The PDK used here is IHP SG13G2 with a modified .lib file: the timing, capacitance and power values were changed, while the .lef, .gds and wire RC files are unchanged. All results below are for the modified .lib, and differ from what the original PDK gives.

## config.mk

```make
export PLATFORM = ihp-sg13g2
export DESIGN_NAME = encoder164
export DESIGN_NICKNAME = d
export VERILOG_FILES = /design/src/rtl/enc_pkg.sv /design/src/rtl/prienc16.sv /design/src/rtl/encoder164.sv
export SDC_FILE = /design/constraint.sdc
export NUM_CORES = 1
export LEC_CHECK = 0
export BUFFER_PORTS_ARGS = -buffer_cell sg13g2_buf_2
export CAP_MARGIN = 5
export CORE_MARGIN = 22
export CORE_UTILIZATION = 52
export DETAILED_ROUTE_END_ITERATION = 10
export GPL_ROUTABILITY_DRIVEN = 0
export GPL_TIMING_DRIVEN = 0
export LIB_FILES = /design/modified/sg13g2_stdcell_typ_1p20V_25C.lib
export PLACE_DENSITY = 0.76
export SETUP_SLACK_MARGIN = 0.5
export SLEW_MARGIN = 20
export SYNTH_ARGS = -nofsm -noshare
export SYNTH_HDL_FRONTEND = slang
export SYNTH_SLANG_ARGS = --single-unit
```

## constraint.sdc

```tcl
create_clock -name clk -period 1.8 [get_ports clk]
set_input_delay 0 -clock clk [delete_from_list [all_inputs] [get_ports clk]]
set_output_delay 0 -clock clk [all_outputs]
set_load 0.02 [all_outputs]
```

## src/rtl/enc_pkg.sv

```systemverilog
// Shared types and sizes for the serialising 16-to-4 encoder.
// The optional out_last port is enabled by defining ENC_LAST_EN.
package enc_pkg;
   localparam int ENC_N = 16;
   localparam int ENC_W = $clog2(ENC_N);

   typedef enum logic {IDLE, DRAIN} enc_state_t;
   typedef logic [ENC_W-1:0] enc_idx_t;
endpackage

```

## src/rtl/prienc16.sv

```systemverilog
// Combinational lowest-set-bit encoder: index of the lowest set line plus an any-bit flag.
// With no bit set the index reads 0, so q idles at 0.
module prienc16
   import enc_pkg::*;
(
   input  logic [ENC_N-1:0] vec,
   output enc_idx_t         idx,
   output logic             any
);

   always_comb begin
      idx = '0;
      // scan downwards so the lowest set bit is the last one written
      for (int i = ENC_N - 1; i >= 0; i--) begin
         if (vec[i]) idx = ENC_W'(i);
      end
   end

   assign any = |vec;

endmodule

```

## src/rtl/encoder164.sv

```systemverilog
// Serialising 16-to-4 encoder: emits the index of every set input line, lowest first.
// Define ENC_LAST_EN to add the out_last port marking the final index of a vector.
//
// state | meaning
// IDLE  | ready for a new line vector, no output pending
// DRAIN | emitting indices of pend, one per output handshake
module encoder164
   import enc_pkg::*;
(
   input  logic             clk,
   input  logic             rst_n,
   input  logic             in_valid,
   output logic             in_ready,
   input  logic [ENC_N-1:0] d,
   output logic             out_valid,
   input  logic             out_ready,
   output enc_idx_t         q,
   output logic             busy
`ifdef ENC_LAST_EN
   ,
   output logic             out_last
`endif
);

   enc_state_t       state, state_nxt;
   logic [ENC_N-1:0] pend, pend_nxt;
   logic [ENC_N-1:0] pend_clr;
   logic             pend_any;
   logic             last;

   prienc16 u_prienc (
      .vec (pend),
      .idx (q),
      .any (pend_any)
   );

   assign pend_clr = pend & (pend - 1'b1);
   // exactly one bit left: the current index is the final one of this vector
   assign last     = pend_any & ~(|pend_clr);

   assign in_ready  = (state == IDLE);
   assign out_valid = (state == DRAIN);
   assign busy      = (state == DRAIN);

`ifdef ENC_LAST_EN
   assign out_last = out_valid & last;
`endif

   always_ff @(posedge clk or negedge rst_n) begin
      if (!rst_n) begin
         state <= IDLE;
         pend  <= '0;
      end else begin
         state <= state_nxt;
         pend  <= pend_nxt;
      end
   end

   always_comb begin
      state_nxt = state;
      pend_nxt  = pend;
      unique case (state)
         IDLE: begin
            if (in_valid && (d != '0)) begin
               pend_nxt  = d;
               state_nxt = DRAIN;
            end
         end
         DRAIN: begin
            if (out_ready) begin
               pend_nxt = pend_clr;
               if (last) state_nxt = IDLE;
            end
         end
         default: begin
            state_nxt = IDLE;
            pend_nxt  = '0;
         end
      endcase
   end

endmodule
```

## ihp-sg13g2_excerpts/config.mk

```make
# From ihp-sg13g2/config.mk (excerpt)
# A value set with ?= is a default, which the design's own settings replace.
export DONT_USE_CELLS += \
sg13g2_lgcp_1 \
sg13g2_sighold \
sg13g2_slgcp_1 \
sg13g2_dfrbp_2
export IO_PLACER_V ?= Metal2
export IO_PLACER_H ?= Metal3
export MIN_ROUTING_LAYER    ?= Metal2
export MAX_ROUTING_LAYER    ?= Metal5
```

## ihp-sg13g2_excerpts/tech.lef

```lef
# From ihp-sg13g2/lef/sg13g2_tech.lef (excerpt)
LAYER Metal2
  TYPE ROUTING ;
  DIRECTION VERTICAL ;
  PITCH 0.48 ;
  WIDTH 0.20 ;
END Metal2
LAYER Metal3
  TYPE ROUTING ;
  DIRECTION HORIZONTAL ;
  PITCH 0.42 ;
  WIDTH 0.20 ;
END Metal3
LAYER Metal4
  TYPE ROUTING ;
  DIRECTION VERTICAL ;
  PITCH 0.48 ;
  WIDTH 0.20 ;
END Metal4
LAYER Metal5
  TYPE ROUTING ;
  DIRECTION HORIZONTAL ;
  PITCH 0.42 ;
  WIDTH 0.20 ;
END Metal5
# From ihp-sg13g2/lef/sg13g2_stdcell.lef (excerpt)
SITE CoreSite
  CLASS CORE ;
  SIZE 0.48 BY 3.78 ;
END CoreSite
```

## ihp-sg13g2_excerpts/setRC.tcl

```tcl
# From ihp-sg13g2/setRC.tcl (excerpt)
# kohm/um and pF/um, for estimates until the routed wires are extracted.
set_layer_rc -layer Metal2 -resistance 2.53519E-03 -capacitance 1.69121E-04
set_layer_rc -layer Metal3 -resistance 1.54329E-03 -capacitance 1.82832E-04
set_layer_rc -layer Metal4 -resistance 6.31424E-04 -capacitance 1.66454E-04
set_layer_rc -layer Metal5 -resistance 6.84051E-04 -capacitance 8.57431E-05
set_wire_rc -signal -resistance 2.07259E-03 -capacitance 1.73072E-04
set_wire_rc -clock -resistance 2.48603E-03 -capacitance 1.44812E-04
```

## ihp-sg13g2_excerpts/modified/cells.lib

```liberty
/* modified .lib: these are not the original PDK's values */
/* An excerpt, not the whole library; the values are the modified ones that the flow read. Cells:
   for some kinds of gate, the type with the most instances after synthesis of run 1. Some cells of
   the worst setup path after synthesis of run 1 are included. Delay tables are given for some arcs
   of that path, cut to the rows and columns near its slews and loads. Of an arc's conditions, only
   those that set its delay on the path are kept. The other tables are samples, cut to their first
   index points. Other cells, attributes and tables are omitted. */
/* /design/modified/sg13g2_stdcell_typ_1p20V_25C.lib (modified) */
library (sg13g2_stdcell_typ_1p20V_25C) {
  delay_model : table_lookup;
  capacitive_load_unit (1,pf);
  leakage_power_unit : "1pW";
  time_unit : "1ns";
  voltage_unit : "1V";
  input_threshold_pct_fall : 50;
  input_threshold_pct_rise : 50;
  nom_voltage : 1.2;
  output_threshold_pct_fall : 50;
  output_threshold_pct_rise : 50;
  slew_lower_threshold_pct_fall : 20;
  slew_lower_threshold_pct_rise : 20;
  slew_upper_threshold_pct_fall : 80;
  slew_upper_threshold_pct_rise : 80;
  power_lut_template (POWER_7x7ds1) {
    variable_1 : input_transition_time;
    variable_2 : total_output_net_capacitance;
  }
  lu_table_template (TIMING_DELAY_7x7ds1) {
    variable_1 : input_net_transition;
    variable_2 : total_output_net_capacitance;
  }
  power_lut_template (passive_POWER_7x1ds1) {
    variable_1 : input_transition_time;
  }
  cell (sg13g2_a21oi_1) {
    area : 9.072;
    cell_leakage_power : 101.885;
    pin (Y) {
      direction : "output";
      function : "!((A1*A2)+B1)";
      max_capacitance : 0.3;
    }
    pin (A1) {
      direction : "input";
      capacitance : 0.00358656;
    }
    pin (A2) {
      direction : "input";
      capacitance : 0.00362889;
    }
    pin (B1) {
      direction : "input";
      capacitance : 0.00342517;
    }
  }
  cell (sg13g2_a22oi_1) {
    area : 10.8486;
    pin (Y) {
      direction : "output";
      function : "!((A1*A2)+(B1*B2))";
      max_capacitance : 0.3;
      timing () {
        related_pin : "A1";
        timing_sense : negative_unate;
        timing_type : combinational;
        when : "(A2 * B1)";
        cell_fall (TIMING_DELAY_7x7ds1) {
          index_1 ("0.0186, 0.0966, 0.174");
          index_2 ("0.001, 0.0234");
          values ( \
            "0.0551661, 0.173191", \
            "0.0943469, 0.225319", \
            "0.119619, 0.271708" \
          );
        }
      }
    }
    pin (A1) {
      direction : "input";
      capacitance : 0.0036933;
    }
    pin (A2) {
      direction : "input";
      capacitance : 0.00368387;
    }
    pin (B1) {
      direction : "input";
      capacitance : 0.00361507;
    }
    pin (B2) {
      direction : "input";
      capacitance : 0.00358831;
    }
  }
  cell (sg13g2_and2_1) {
    area : 9.072;
    cell_leakage_power : 121.097;
    pin (X) {
      direction : "output";
      function : "(A*B)";
      max_capacitance : 0.3;
      timing () {
        related_pin : "A";
        timing_sense : positive_unate;
        timing_type : combinational;
        cell_rise (TIMING_DELAY_7x7ds1) {
          index_1 ("0.0186, 0.0966");
          index_2 ("0.001, 0.0234, 0.039");
          values ( \
            "0.0450823, 0.0918558, 0.121574", \
            "0.0669713, 0.114407, 0.144073" \
          );
        }
      }
    }
    pin (A) {
      direction : "input";
      capacitance : 0.00221203;
    }
    pin (B) {
      direction : "input";
      capacitance : 0.00220642;
    }
  }
  cell (sg13g2_buf_1) {
    area : 7.2576;
    cell_leakage_power : 76.1187;
    pin (X) {
      direction : "output";
      function : "A";
      max_capacitance : 0.3;
      timing () {
        related_pin : "A";
        timing_sense : positive_unate;
        timing_type : combinational;
        cell_rise (TIMING_DELAY_7x7ds1) {
          index_1 ("0.0186, 0.0966, 0.174");
          index_2 ("0.001, 0.0234");
          values ( \
            "0.0342936, 0.0795673", \
            "0.0572523, 0.102967", \
            "0.0716137, 0.117838" \
          );
        }
      }
    }
    pin (A) {
      direction : "input";
      capacitance : 0.00219549;
    }
  }
  cell (sg13g2_dfrbpq_1) {
    area : 48.9888;
    cell_leakage_power : 352.256;
    pin (Q) {
      direction : "output";
      function : "IQ";
      max_capacitance : 0.3;
      timing () {
        related_pin : "CLK";
        timing_sense : non_unate;
        timing_type : rising_edge;
        cell_fall (TIMING_DELAY_7x7ds1) {
          index_1 ("0.0186, 0.0966");
          index_2 ("0.001, 0.0234");
          values ( \
            "0.191313, 0.259306", \
            "0.237949, 0.306098" \
          );
        }
      }
    }
    pin (CLK) {
      direction : "input";
      capacitance : 0.00340671;
      internal_power () {
        rise_power (passive_POWER_7x1ds1) {
          index_1 ("0.0186, 0.0966, 0.174");
          values ( \
            "0.0130352, 0.0125794, 0.0126105" \
          );
        }
      }
    }
    pin (D) {
      direction : "input";
      capacitance : 0.00174613;
    }
    pin (RESET_B) {
      direction : "input";
      capacitance : 0.00625659;
    }
    ff (IQ,IQN) {
      clear : "RESET_B'";
      clocked_on : "CLK";
      next_state : "D";
    }
  }
  cell (sg13g2_inv_1) {
    area : 5.4432;
    cell_leakage_power : 59.223;
    pin (Y) {
      direction : "output";
      function : "!(A)";
      max_capacitance : 0.3;
      timing () {
        related_pin : "A";
        timing_sense : negative_unate;
        timing_type : combinational;
        cell_rise (TIMING_DELAY_7x7ds1) {
          index_1 ("0.0186, 0.0966");
          index_2 ("0.001, 0.0234");
          values ( \
            "0.0143953, 0.0594278", \
            "0.0278834, 0.0891653" \
          );
        }
      }
      internal_power () {
        related_pin : "A";
        rise_power (POWER_7x7ds1) {
          index_1 ("0.0186, 0.0966");
          index_2 ("0.001, 0.0234, 0.039");
          values ( \
            "0.00283935, 0.00365123, 0.00364007", \
            "0.00283851, 0.00319929, 0.00334264" \
          );
        }
      }
    }
    pin (A) {
      direction : "input";
      capacitance : 0.00306817;
    }
  }
  cell (sg13g2_nand2_1) {
    area : 7.2576;
    cell_leakage_power : 80.4331;
    pin (Y) {
      direction : "output";
      function : "!(A*B)";
      max_capacitance : 0.3;
    }
    pin (A) {
      direction : "input";
      capacitance : 0.00297251;
    }
    pin (B) {
      direction : "input";
      capacitance : 0.00306746;
    }
  }
  cell (sg13g2_nand3_1) {
    area : 9.072;
    pin (Y) {
      direction : "output";
      function : "!(A*B*C)";
      max_capacitance : 0.3;
      timing () {
        related_pin : "A";
        timing_sense : negative_unate;
        timing_type : combinational;
        cell_fall (TIMING_DELAY_7x7ds1) {
          index_1 ("0.3294, 0.6408, 1.263");
          index_2 ("0.001, 0.0234");
          values ( \
            "0.115716, 0.332991", \
            "0.150707, 0.429807", \
            "0.200781, 0.569147" \
          );
        }
      }
    }
    pin (A) {
      direction : "input";
      capacitance : 0.00296616;
    }
    pin (B) {
      direction : "input";
      capacitance : 0.00309977;
    }
    pin (C) {
      direction : "input";
      capacitance : 0.00306855;
    }
  }
  cell (sg13g2_nor2_1) {
    area : 7.2576;
    cell_leakage_power : 85.4112;
    pin (Y) {
      direction : "output";
      function : "!(A+B)";
      max_capacitance : 0.3;
    }
    pin (A) {
      direction : "input";
      capacitance : 0.00301027;
    }
    pin (B) {
      direction : "input";
      capacitance : 0.00288987;
    }
  }
  cell (sg13g2_nor3_2) {
    area : 16.3296;
    pin (Y) {
      direction : "output";
      function : "!(A+B+C)";
      max_capacitance : 0.6;
      timing () {
        related_pin : "B";
        timing_sense : negative_unate;
        timing_type : combinational;
        cell_rise (TIMING_DELAY_7x7ds1) {
          index_1 ("0.174, 0.3294");
          index_2 ("0.001, 0.0468");
          values ( \
            "0.129756, 0.405844", \
            "0.152271, 0.468345" \
          );
        }
      }
    }
    pin (A) {
      direction : "input";
      capacitance : 0.00570209;
    }
    pin (B) {
      direction : "input";
      capacitance : 0.00569428;
    }
    pin (C) {
      direction : "input";
      capacitance : 0.00551613;
    }
  }
  cell (sg13g2_o21ai_1) {
    area : 9.072;
    cell_leakage_power : 77.2504;
    pin (Y) {
      direction : "output";
      function : "!((A1+A2)*B1)";
      max_capacitance : 0.3;
      timing () {
        related_pin : "A2";
        timing_sense : negative_unate;
        timing_type : combinational;
        cell_fall (TIMING_DELAY_7x7ds1) {
          index_1 ("0.0186, 0.0966, 0.174");
          index_2 ("0.001, 0.0234");
          values ( \
            "0.0271325, 0.0922344", \
            "0.0431703, 0.116431", \
            "0.0519372, 0.13638" \
          );
        }
      }
      internal_power () {
        related_pin : "B1";
        rise_power (POWER_7x7ds1) {
          index_1 ("0.0186, 0.0966, 0.174");
          index_2 ("0.001, 0.0234");
          values ( \
            "0.00283087, 0.00368933", \
            "0.0025745, 0.00329479", \
            "0.00282236, 0.00305299" \
          );
        }
      }
    }
    pin (A1) {
      direction : "input";
      capacitance : 0.00333783;
    }
    pin (A2) {
      direction : "input";
      capacitance : 0.00330719;
    }
    pin (B1) {
      direction : "input";
      capacitance : 0.00317753;
    }
  }
  cell (sg13g2_or4_2) {
    area : 16.3296;
    cell_leakage_power : 183.692;
    pin (X) {
      direction : "output";
      function : "(A+B+C+D)";
      max_capacitance : 0.6;
      timing () {
        related_pin : "A";
        timing_sense : positive_unate;
        timing_type : combinational;
        cell_rise (TIMING_DELAY_7x7ds1) {
          index_1 ("0.0186, 0.0966, 0.174");
          index_2 ("0.001, 0.0468, 0.078");
          values ( \
            "0.0893721, 0.176338, 0.227347", \
            "0.141564, 0.228817, 0.279783", \
            "0.179558, 0.268881, 0.319518" \
          );
        }
      }
    }
    pin (A) {
      direction : "input";
      capacitance : 0.00267064;
    }
    pin (B) {
      direction : "input";
      capacitance : 0.00259494;
    }
    pin (C) {
      direction : "input";
      capacitance : 0.00256204;
    }
    pin (D) {
      direction : "input";
      capacitance : 0.00247318;
    }
  }
}
```

The following results are with the modified .lib, not the original.
After elaboration in Yosys (flattened, before gate mapping)
Cells that the tools add are included.

operators by class
  add/subtract/negate cells = 1
  eq/ne operators = 2
  mux-type cells = 23
  bitwise gates (word level) = 4
  reduce and logical (&&, ||, !) cells = 5

operator list
  cell                                                count
  2-to-1 mux 4 bit                                    16
  2-to-1 mux 16 bit                                   2
  one-hot mux 16 bit (2 select lines)                 1
  OR reduction 16 bit                                 2
  bitwise AND 16 bit                                  1
  nonzero test 16 bit                                 1
  subtractor 16 x 1 -> 16 bit, second input constant  1
  2-to-1 mux 1 bit                                    3
  != test 2 x 1 -> 1 bit, second input constant       1
  != test 2 bit, second input constant                1
  inverter 1 bit                                      2
  one-hot mux 1 bit (2 select lines)                  1
  AND reduction 2 bit                                 1
  bitwise AND 1 bit                                   1
  logical AND 1 bit                                   1

storage, ports and cells
  bits in registers = 17
  bits of input ports = 20
  output and inout port bits = 7
  logic and storage cells = 37

Logic depth before layout (Yosys ltp)
Gate-level depths: netlist of run 1.

  depth after elaboration = 16
  gate-level depth with buffers = 9
  gate-level depth less buffers = 6

By module
A second synthesis of run 1 with hierarchy kept.

second synthesis, totals
  cells, all modules = 174
  area, all modules = 2,219.0 µm²

modules (own cells, without submodules)
  module      times used  cells each  area an instance (µm²)  sequential area each (µm²)
  encoder164  1           139         1,876.1                 832.8
  prienc16    1           35          342.9                   0.0

Worst setup path before layout of run 1
No wires, ideal clock.

  path type = reg-to-reg
  start point = reg pend[2]
  end point = reg state, in the netlist busy
  setup time = 151 ps
  arrival time = 1,494 ps
  data required time = 1,649 ps
  setup slack = 155 ps
  stages on the path, launching flop included = 7
  path buffers = 0
  period minus slack after synthesis = 1,645 ps
  path through = dfrbpq_1 nor4_2 nand3_1 nor3_2 a22oi_1 nor4_2 o21ai_1

on the way
  cells in the longest elaborated chain, start to end = 8
  elaborated cells between the ends (all ways) = 9
  those cells by class = add/sub (1); mux (3); bitwise (3); reduce/logical (2)

ends and longest elaborated chain
  what                                    line              RTL
  start, declared                         encoder164.sv:26  logic [ENC_N-1:0] pend, pend_nxt;
  start signal, assigned                  encoder164.sv:55  pend <= pend_nxt;
  subtractor 16 x 1 -> 16 bit             encoder164.sv:37  assign pend_clr = pend & (pend - 1'b1);
  bitwise AND 16 bit                      encoder164.sv:37
  OR reduction 16 bit                     encoder164.sv:39  assign last = pend_any & ~(|pend_clr);
  inverter 1 bit                          encoder164.sv:39
  bitwise AND 1 bit (*)                   encoder164.sv:39
  2-to-1 mux 1 bit (*)                    encoder164.sv:72  if (last) state_nxt = IDLE;
  2-to-1 mux 1 bit (*)                    encoder164.sv:70  if (out_ready) begin
  one-hot mux 1 bit (2 select lines) (*)  encoder164.sv:62  unique case (state)
  net state_nxt                           encoder164.sv:25  enc_state_t state, state_nxt;
  end signal, assigned                    encoder164.sv:54  state <= state_nxt;
  end, declared                           encoder164.sv:25

The timed path passes the listed nets; every way through them passes the cells marked *.
A chain may end at the register's enable or synchronous reset.

Worst setup path in the final report of run 1
  start point = reg pend[6]
  end point = reg state, in the netlist busy

Same word-level chain as after synthesis.

The excerpt's cells in the synthesized netlist of run 1
instances and area
  library cell                   count  total area (µm²)
  o21ai_1                        49     444.5
  inv_1                          28     152.4
  nor2_1                         20     145.2
  dfrbpq_1                       17     832.8
  a21oi_1                        11     99.8
  buf_1                          9      65.3
  nand2_1                        7      50.8
  nand3_1                        5      45.4
  and2_1                         4      36.3
  nor3_2                         1      16.3
  or4_2                          1      16.3
  a22oi_1                        1      10.8
  types not in the excerpt (11)  23     283.0
  all cells                      176    2,199.0

Cell delays on the worst setup path before layout of run 1
No wires, ideal clock.

launch
  path type = reg-to-reg
  clock arrival at the launching flip-flop = 0.0000 ns

arc by arc
  library cell  timing arc  edge in and out  slew at the input (ns)  fanout  load (pF)  arc delay (ns)
  dfrbpq_1      CLK -> Q    rise -> fall     0.0000                  6       0.0206     0.2397
  nor4_2        A -> Y      fall -> rise     0.0877                  10      0.0321     0.4009
  nand3_1       A -> Y      rise -> fall     0.4091                  6       0.0205     0.3278
  nor3_2        B -> Y      fall -> rise     0.2693                  1       0.0037     0.1611
  a22oi_1       A1 -> Y     rise -> fall     0.1121                  1       0.0058     0.1282
  nor4_2        A -> Y      fall -> rise     0.0919                  1       0.0035     0.1877
  o21ai_1       A2 -> Y     rise -> fall     0.1188                  1       0.0018     0.0483

end of the path
  arrival time = 1.4935 ns
  data required time = 1.6490 ns
  setup slack = 0.1555 ns

The following results are with the modified .lib, not the original.
==> results of run 1 <==
## layout by cell type (no fill, tap or decap), types with 2 or more instances in the layout
| cell | count |
|---|---|
| o21ai_1 | 49 |
| buf_1 | 37 |
| buf_2 | 36 |
| inv_1 | 28 |
| nor2_1 | 19 |
| dfrbpq_2 | 11 |
| a21oi_1 | 10 |
| nor4_2 | 8 |
| nand2_1 | 6 |
| dfrbpq_1 | 6 |
| nand3_1 | 5 |
| and2_1 | 4 |
| nor4_1 | 4 |
| buf_4 | 4 |
| nand2b_1 | 2 |
| nor3_1 | 2 |
| dlygate4sd3_1 | 2 |
## state kept, by name, summed over array words and instances, names as in the netlist
name and cells:
busy 1, pend 16
## synthesized netlist by cell type
| cell type | number |
|---|---|
| a22oi_1 | 1 |
| and2_1 | 4 |
| nand4_1 | 1 |
| nor4_1 | 9 |
| nor3_2 | 1 |
| nor3_1 | 2 |
| dfrbpq_1 | 17 |
| o21ai_1 | 49 |
| nor4_2 | 3 |
| a221oi_1 | 1 |
| nor2b_1 | 1 |
| nor2_1 | 20 |
| a21o_1 | 1 |
| or3_1 | 1 |
| a21oi_1 | 11 |
| nand2b_1 | 2 |
| nand2_1 | 7 |
| nand3_1 | 5 |
| inv_1 | 28 |
| buf_1 | 9 |
| or4_2 | 1 |
| or4_1 | 1 |
| or2_1 | 1 |
## metrics by stage
step	setup slack, ns	hold WS [ns]	setup TNS, ns	std cells	instance area (sq um)
5_1_grt	0.3513	0.001406	0	246	2907
4_1_cts	0.4845	0.0007588	0	240	2841
3_5_place_dp	0.07391	0.1434	0	212	2518
2_1_floorplan	0.3014	0.09508	0	176	2210
6_report	0.4578	0.006476	0	246	2907
3_3_place_gp	-0.007456	0.1416	-0.007456	202	2446
## tightest hold or removal path, delay by kind of cell
family	cells	cell delay, ns
AOI/OAI and AO/OA	1	0.03
buffers and inverters	2	0.06
## routing by layer
metal	up-vias	wire length [um]
Metal1	756	-
Metal2	735	3155
Metal3	65	2488
Metal4	0	283
Metal5	-	0
## how the worst min path moves through the flow
stage / from / to / cells past startpoint
floorplan: d[3] / pend[3] / 2
global placement: d[6] / pend[6] / 3
detailed placement: d[9] / pend[9] / 3
CTS: d[9] / pend[9] / 3
global route: d[12] / pend[12] / 3
finish: d[9] / pend[9] / 3
## logic make-up after synthesis
logic type      after synthesis  synth area share [%]
compound gates               63                 26.48
buf+inv                      37                 9.901
flops                        17                 37.87
simple gates                 59                 25.74
## where the power goes
group          switching (uW)  total (uW)  internal [uW]
combinational            20.2        44.2           24.0
clock                     104         259            155
sequential                  0         598            598
## timing repair
item | 4_1_cts | 5_1_grt
endpoints found under the hold margin | 2 | 0
setup endpoints to repair | 12 | 10
setup buffers | 18 | 6
hold buffers | 2 | 0
pin swaps | 7 | 2
gates resized for setup | 17 | 2
## cell type report
class,count,area [sq um],area share (%)
inverters,28,152.4,5.243
repair buffers,62,531.6,18.29
multi-input cells,122,1216,41.82
clock buffers,8,88.91,3.059
flip-flops and latches,17,852.8,29.34
plain buffers,9,65.32,2.247
==> flow_summary.yaml, run 1 <==
global_routing:
  metal2_usage_pct: 18.77
  grt_pass1_wl_mm: 9.100
  grt_use_metal3_pct: 9.607
  grt_max_degree: 9
  grt-ovfl-total: 0
  antenna_found_initial: 0
  globalRouteTotalUtil_pct: 6.832
  grtUsagemetal4_pct: 0.2422
  grt_pass1_vias: 1489
  busiest_layer: "Metal2"
sta:
  hold_viol_final: 0
  setup_violations: 0
  relSlewSlack_pct: 90.02
  rsz0062_at_grt: "true"
  drv_slew: 0
  min_period_over_period_pct: 74.57
  drv_fanout: 0
  fmax_mhz: 745.0
  clock_skew_ns: 0.003221
  worstMarginPinSlew_ns: 0.2503
  period_needed_ns: 1.342
finish:
  num_antenna_cells: 0
  drive_above_1_share_pct: 26.02
  area_growth_syn_to_layout_pct: 32.18
  fin_nets: 265
  fillers: 227
  fin_util_pct: 69.80
worst_setup_path:
  crit_end: "busy"
  worstSetupPathDepth: 9
  arrival_ns: 1.33
  critPathMaxFanout: 3
  critPathLaunchType: "flop"
  r2r-end: "busy"
  cp_cell_sequence: "nor4_2 > buf_2 > buf_1 > nand3_1 > buf_2 > nor3_2 > a22oi_1 > nor4_2 > o21ai_1"
  ff2ff_setup_slack_ns: 0.46
  worstPathRequired_ns: 1.79
  crit_path_end_kind: "flop"
  cp_top_family: "simple AND/OR/NAND/NOR gates"
  critical-path-max-stage-delay_ns: 0.24
  crit_type: "reg -> reg"
  worst_r2r_startpoint: "pend[6]"
  cp_num_buf_inv: 3
  r2r_cells: 9
  cp_slowest_cell: "dfrbpq_2"
  cp-startpoint: "pend[6]"
logic_synthesis:
  yosysWarnings: 1
  ys_ff_latch: 17
  synth_cells: 176
  synth_top_cell_by_area: "dfrbpq_1"
  seq_area_frac_synth_pct: 37.87
  ys_types: 23
  avgSynthCellArea_sq_um: 12.49
  yosys.area.top_type_share_pct: 37.87
  synth_area_sq_um: 2199
  synth_area_leaders: "dfrbpq_1 (38%), o21ai_1 (20%), inv_1 (6.9%)"
  syn-num-nets: 196
clock_network:
  cts_root_buf: "buf_2"
  cts_tree: "built"
  h-tree-depth: 2
  clk_path_buf_depth: 2
  insertion_delay_ns: 0.13
  cts_inserted_buffers: 5
  path_clk_slew_ns: 0.05
  clkSinkCount: 17
power:
  ir_worst_vdd_mv: 4.254
  p_total_uw: 901.2
  power.density_nw_per_um2: 310.0
  leakagePower_uw: 0.08871
route:
  num_vias: 1556
  firstDrtPassIters: 4
  drt_iter0_drc: 71
  ant_nets: 0
  wire_per_inst_um: 24.09
  wl_mm: 5.927
  drc: 0
  viasPerCell: 6.325
placement:
  hpwlAfterDp_mm: 4.071
  port_buffers: 26
die:
  pin_count: 27
  die_h_um: 109.0
  initial_core_util_pct: 52.81
  tapCellCount: 0
  rows: 17
  fp.dieArea_sq_um: 11890
  dieWidth_um: 109.0
  coreArea_sq_um: 4164
outcome:
  status: "completed"
worst_hold_path:
  holdCritPathClass: "in -> reg"
flow_run:
  max_cap_violations: 0
No activity file was read; power rests on OpenSTA's default activity.
==> run 2: changes to the inputs <==
Settings changed: ABC_AREA from default to 1, CORE_UTILIZATION 52 to 50, PLACE_DENSITY 0.76 to 0.77.
Clock period 1.8 ns to 1.2 ns, I/O delays scaled along.
The following results are with the modified .lib, not the original.
==> flow_summary.yaml, run 2 <==
worst_setup_path:
  worstPathRequired_ns: 1.18
  cp-startpoint: "pend[6]"
  critical-path-max-stage-delay_ns: 0.25
  critPathLaunchType: "flop"
  crit_end: "busy"
  crit_type: "reg -> reg"
  arrival_ns: 1.36
  cp_slowest_cell: "dfrbpq_2"
  crit_path_end_kind: "flop"
  critPathMaxFanout: 4
  cp_common_cell: "o21ai_1"
  worst_r2r_startpoint: "pend[6]"
  r2r_cells: 10
  r2r-end: "busy"
  ff2ff_setup_slack_ns: -0.17
  cp_cell_sequence: "nor2_2 > nor2b_2 > nand2_2 > buf_1 > inv_2 > nand2b_1 > o21ai_1 > nand3_1 > o21ai_1 > nand2_1"
sta:
  rsz0062_at_grt: "true"
  setup_violations: 6
  drv_fanout: 0
  period_needed_ns: 1.375
  fin_tns_setup_ns: -0.4684
  fmax_mhz: 727.4
  fin_ws_ns: -0.1748
  drv_slew: 0
  relSlewSlack_pct: 88.06
  hold_viol_final: 0
  clock_skew_ns: 0.009251
  min_period_over_period_pct: 114.6
  worstMarginPinSlew_ns: 0.2994
placement:
  hpwlAfterDp_mm: 4.028
  placed_cells: 213
  dp_slack_ns: -0.1055
  placedInstanceArea_sq_um: 2508
  port_buffers: 26
clock_network:
  clkSinkCount: 17
  path_clk_slew_ns: 0.05
  clk_path_buf_depth: 2
  h-tree-depth: 2
  cts_tree: "built"
  cts_inserted_buffers: 5
  cts_root_buf: "buf_2"
  insertion_delay_ns: 0.14
power:
  power.density_nw_per_um2: 1590
  leakagePower_uw: 0.07559
  ir_worst_vdd_mv: 30.31
die:
  dieWidth_um: 110.2
  fp.dieArea_sq_um: 12150
  tapCellCount: 0
  initial_core_util_pct: 51.87
  coreArea_sq_um: 4226
  rows: 17
  die_h_um: 110.2
  pin_count: 27
logic_synthesis:
  synth_compound_area_share_pct: 22.10
  synth_cells: 180
  synth_xor_xnor_area_share_pct: 0
  synth_area_leaders: "dfrbpq_1 (38%), o21ai_1 (19%), nand2_1 (12%)"
  seq_area_frac_synth_pct: 38.00
  synth_area_sq_um: 2192
  yosys.area.top_type_share_pct: 38.00
  synthMuxAreaShare_pct: 0
  syn-num-nets: 200
  yosys.area_share.simple_pct: 31.62
  yosysWarnings: 1
  synth_comb_area_leader: "simple AND/OR/NAND/NOR gates"
  yosys_most_used_dff: "dfrbpq_1"
  synth_common_cells: "o21ai_1 (45), nand2_1 (36), inv_1 (24)"
  ys_types: 16
  avgSynthCellArea_sq_um: 12.18
  synth_top_cell_by_area: "dfrbpq_1"
  ys_ff_latch: 17
  yosysMostFrequentCell: "o21ai_1"
global_routing:
  grt-ovfl-total: 0
  globalRouteTotalUtil_pct: 7.635
  antenna_found_initial: 0
  grt_max_degree: 9
  grt_pass1_wl_mm: 10.17
  grt_pass1_vias: 1610
outcome:
  violations: "negative setup slack"
  status: "finished, violations left"
route:
  metal3_length_mm: 3.437
  num_vias: 1903
  dr_wl_metal4_mm: 1.320
  top_layer: "Metal5"
  firstDrtPassIters: 4
  wl_mm: 8.636
  wl_metal2_mm: 3.862
  wire_per_inst_um: 30.73
  viasPerCell: 6.772
  drc: 0
  drt_iter0_drc: 262
  ant_nets: 0
finish:
  final_cell_count_no_fill: 281
  multi_input_area_sq_um: 1257
  largest_reg_flops: 16
  design_area_sq_um: 3542
  area_growth_syn_to_layout_pct: 61.59
  num_antenna_cells: 0
  fin_nets: 300
  final_common_cell: "buf_1"
  drive_above_1_share_pct: 40.21
  regArea_sq_um: 858.2
  largest-register: "pend"
  final_cell_mix: "buf_1 (46), o21ai_1 (45), buf_2 (45), nand2_1 (24), inv_1 (19)"
  fillers: 120
worst_hold_path:
  holdCritPathClass: "in -> reg"
flow_run:
  max_cap_violations: 0
==> run 2: power breakdown <==
part	internal [uW]	switching [uW]	total [uW]
combinational	2140	1650	3790
sequential	1320	120	1440
clock	232	162	394
==> run 2: area by class of cell <==
cell class	count	share of cell area, %
multi-input cells	132	35.50
repair buffers	93	28.59
flip-flops and latches	17	24.23
plain buffers	7	4.816
inverters	24	4.355
clock buffers	8	2.510
==> run 2: repair_timing <==
item                                    CTS  global route
resized for setup                        58            24
setup buffers                            42            18
hold endpoints to repair                  0             0
hold buffers                              0             0
endpoints found under the setup margin   22            22
pin swaps                                25            25
==> run 2: worst min-delay path by stage <==
| stage | cells past startpoint | endpoint | from |
|---|---|---|---|
| finish | 3 | pend[0] | d[0] |
| global route | 3 | pend[0] | d[0] |
| CTS | 3 | pend[0] | d[0] |
| detailed placement | 3 | pend[0] | d[0] |
| global placement | 3 | pend[0] | d[0] |
| floorplan | 2 | pend[0] | d[0] |
==> run 2: worst max-delay path: cells and delay by family, from the launching register on <==
kind / cells / cell delay [ns]
buf+inv: 2 / 0.10
flops: 1 / 0.25
simple gates: 6 / 0.67
compound gates: 2 / 0.21
==> run 2: per-stage QoR <==
step                      total power (uW)  utilization (%)  hold slack [ns]
after floorplan                       2903                -          0.09914
after global placement                3359            58.14           0.1623
after detailed placement              3441            59.34           0.1663
after CTS                             4822            77.07          0.01888
after global routing                  5820            83.81          0.02019
final                                 5632            83.81          0.02284
==> run 2: routing by layer <==
layer	up-vias	track usage, %
Metal5	-	0
Metal1	797	-
Metal4	4	0.07940
Metal3	225	11.00
Metal2	877	20.76
==> run 2: cells by family after synthesis <==
| family | Yosys count |
|---|---|
| AO/OA/AOI/OAI | 53 |
| flip-flops | 17 |
| AND/OR/NAND/NOR | 79 |
| buffers and inverters | 31 |
==> run 3: changes to the inputs <==
Settings changed: GPL_TIMING_DRIVEN 0 to default.
The following results are with the modified .lib, not the original.
==> flow_summary.yaml, run 3 (synthesis gave the netlist of run 2 again) <==
sta:
  hold_ws_ns: 0.02861
  drv_fanout: 0
  min_period_over_period_pct: 114.6
  period_needed_ns: 1.375
  worstMarginPinSlew_ns: 0.1983
  fin_ws_ns: -0.1752
  fmax_mhz: 727.2
  setup_violations: 4
  hold_viol_final: 0
  drv_slew: 0
  clock_skew_ns: 0.01075
  rsz0062_at_grt: "true"
  relSlewSlack_pct: 92.09
worst_setup_path:
  critPathMaxFanout: 4
  ff2ff_setup_slack_ns: -0.18
  crit_path_end_kind: "flop"
  worstPathRequired_ns: 1.19
  crit_type: "reg -> reg"
  critPathLaunchType: "flop"
  arrival_ns: 1.36
clock_network:
  clkSinkCount: 17
  hold_buffers: 0
  clk_path_buf_depth: 2
  path_clk_slew_ns: 0.05
  cts_tree: "built"
  h-tree-depth: 2
  insertion_delay_ns: 0.13
  cts_root_buf: "buf_2"
  cts_inserted_buffers: 5
flow_run:
  max_cap_violations: 0
die:
  pin_count: 27
  tapCellCount: 0
  initial_core_util_pct: 51.87
  coreArea_sq_um: 4226
  dieWidth_um: 110.2
  die_h_um: 110.2
  fp.dieArea_sq_um: 12150
  rows: 17
finish:
  area_growth_syn_to_layout_pct: 44.45
  drive_above_1_share_pct: 40.45
  largest_reg_flops: 16
  fillers: 165
  final_common_cell: "buf_2"
  multi_input_area_sq_um: 1272
  final_cell_mix: "buf_2 (46), o21ai_1 (45), buf_1 (37), nand2_1 (27), inv_1 (18)"
  design_area_sq_um: 3166
  num_antenna_cells: 0
  regArea_sq_um: 858.2
  largest-register: "pend"
  fin_nets: 286
placement:
  port_buffers: 26
  placedInstanceArea_sq_um: 2578
  hpwlAfterDp_mm: 3.954
route:
  wire_per_inst_um: 25.55
  ant_nets: 0
  wl_mm: 6.822
  drc: 0
  viasPerCell: 6.348
  firstDrtPassIters: 4
  num_vias: 1695
  drt_iter0_drc: 221
power:
  power.density_nw_per_um2: 1548
  ir_worst_vdd_mv: 13.93
  p_total_uw: 4900
  leakagePower_uw: 0.09005
global_routing:
  globalRouteTotalUtil_pct: 6.726
  antenna_found_initial: 0
  grt-ovfl-total: 0
  grt_max_degree: 9
  grt_pass1_vias: 1452
  grt_pass1_wl_mm: 9.036
outcome:
  violations: "negative setup slack"
  status: "finished, violations left"
worst_hold_path:
  holdCritPathClass: "in -> reg"
[run 3: changes by cell type in the layout (fill, tap and decap cells not counted), sizes merged]
cell  delta
buf     -14
[run 3: what timing repair did]
item / 4_1_cts / 5_1_grt
pin swaps: 18 / 11
resized for setup: 33 / 24
setup endpoints to repair: 22 / 21
setup buffers: 27 / 10
[run 3: cell type report]
cell class                 count  share of cell area [%]
clock buffer                   8                   2.808
inverter                      24                   4.585
multi-input combinational    132                   40.17
sequential                    17                   27.11
timing repair buffer          86                   25.33
[run 3: metrics by stage]
| stage | setup WS (ns) | util (%) | cells | setup TNS [ns] |
|---|---|---|---|---|
| after floorplan | 0.06995 | - | 180 | 0 |
| after global placement | 0.03623 | 61.01 | 222 | 0 |
| after detailed placement | -0.06762 | 61.01 | 222 | -0.06762 |
| after CTS | -0.01566 | 70.89 | 257 | -0.01566 |
| after global routing | -0.2439 | 74.92 | 267 | -0.7626 |
| final | -0.1752 | 74.92 | 267 | -0.4899 |
[run 3: path summary, 6_finish.rpt]
path | from | end | cells past startpoint
setup / recovery | pend[7] | busy | 10
hold / removal | d[0] | pend[0] | 3
setup reg to reg | pend[7] | busy | 10
hold reg to reg | pend[8] | pend[8] | 2
max in group asynchronous | rst_n | pend[5] | 2
min in group asynchronous | rst_n | pend[2] | 1
[run 3: power breakdown]
part,total (uW),internal [uW],switching (uW)
combinational,3070,1650,1410
clock,397,232,165
sequential,1440,1320,115
[run 3: critical path, cell delays in order (launching register included)]
cell and delay (ns):
dfrbpq_2 0.24, nor2_2 0.10, nor2b_2 0.19, nand2_2 0.11, inv_1 0.05, nand2b_1 0.11, nand2_2 0.07, nand2_1 0.08
nand2b_1 0.13, o21ai_1 0.09, nand2_1 0.07
[run 3: routing by layer]
layer	global-route usage, %	wire length, um
Metal4	0.3573	1172
Metal3	8.968	2447
Metal2	18.98	3203
Metal5	0	0
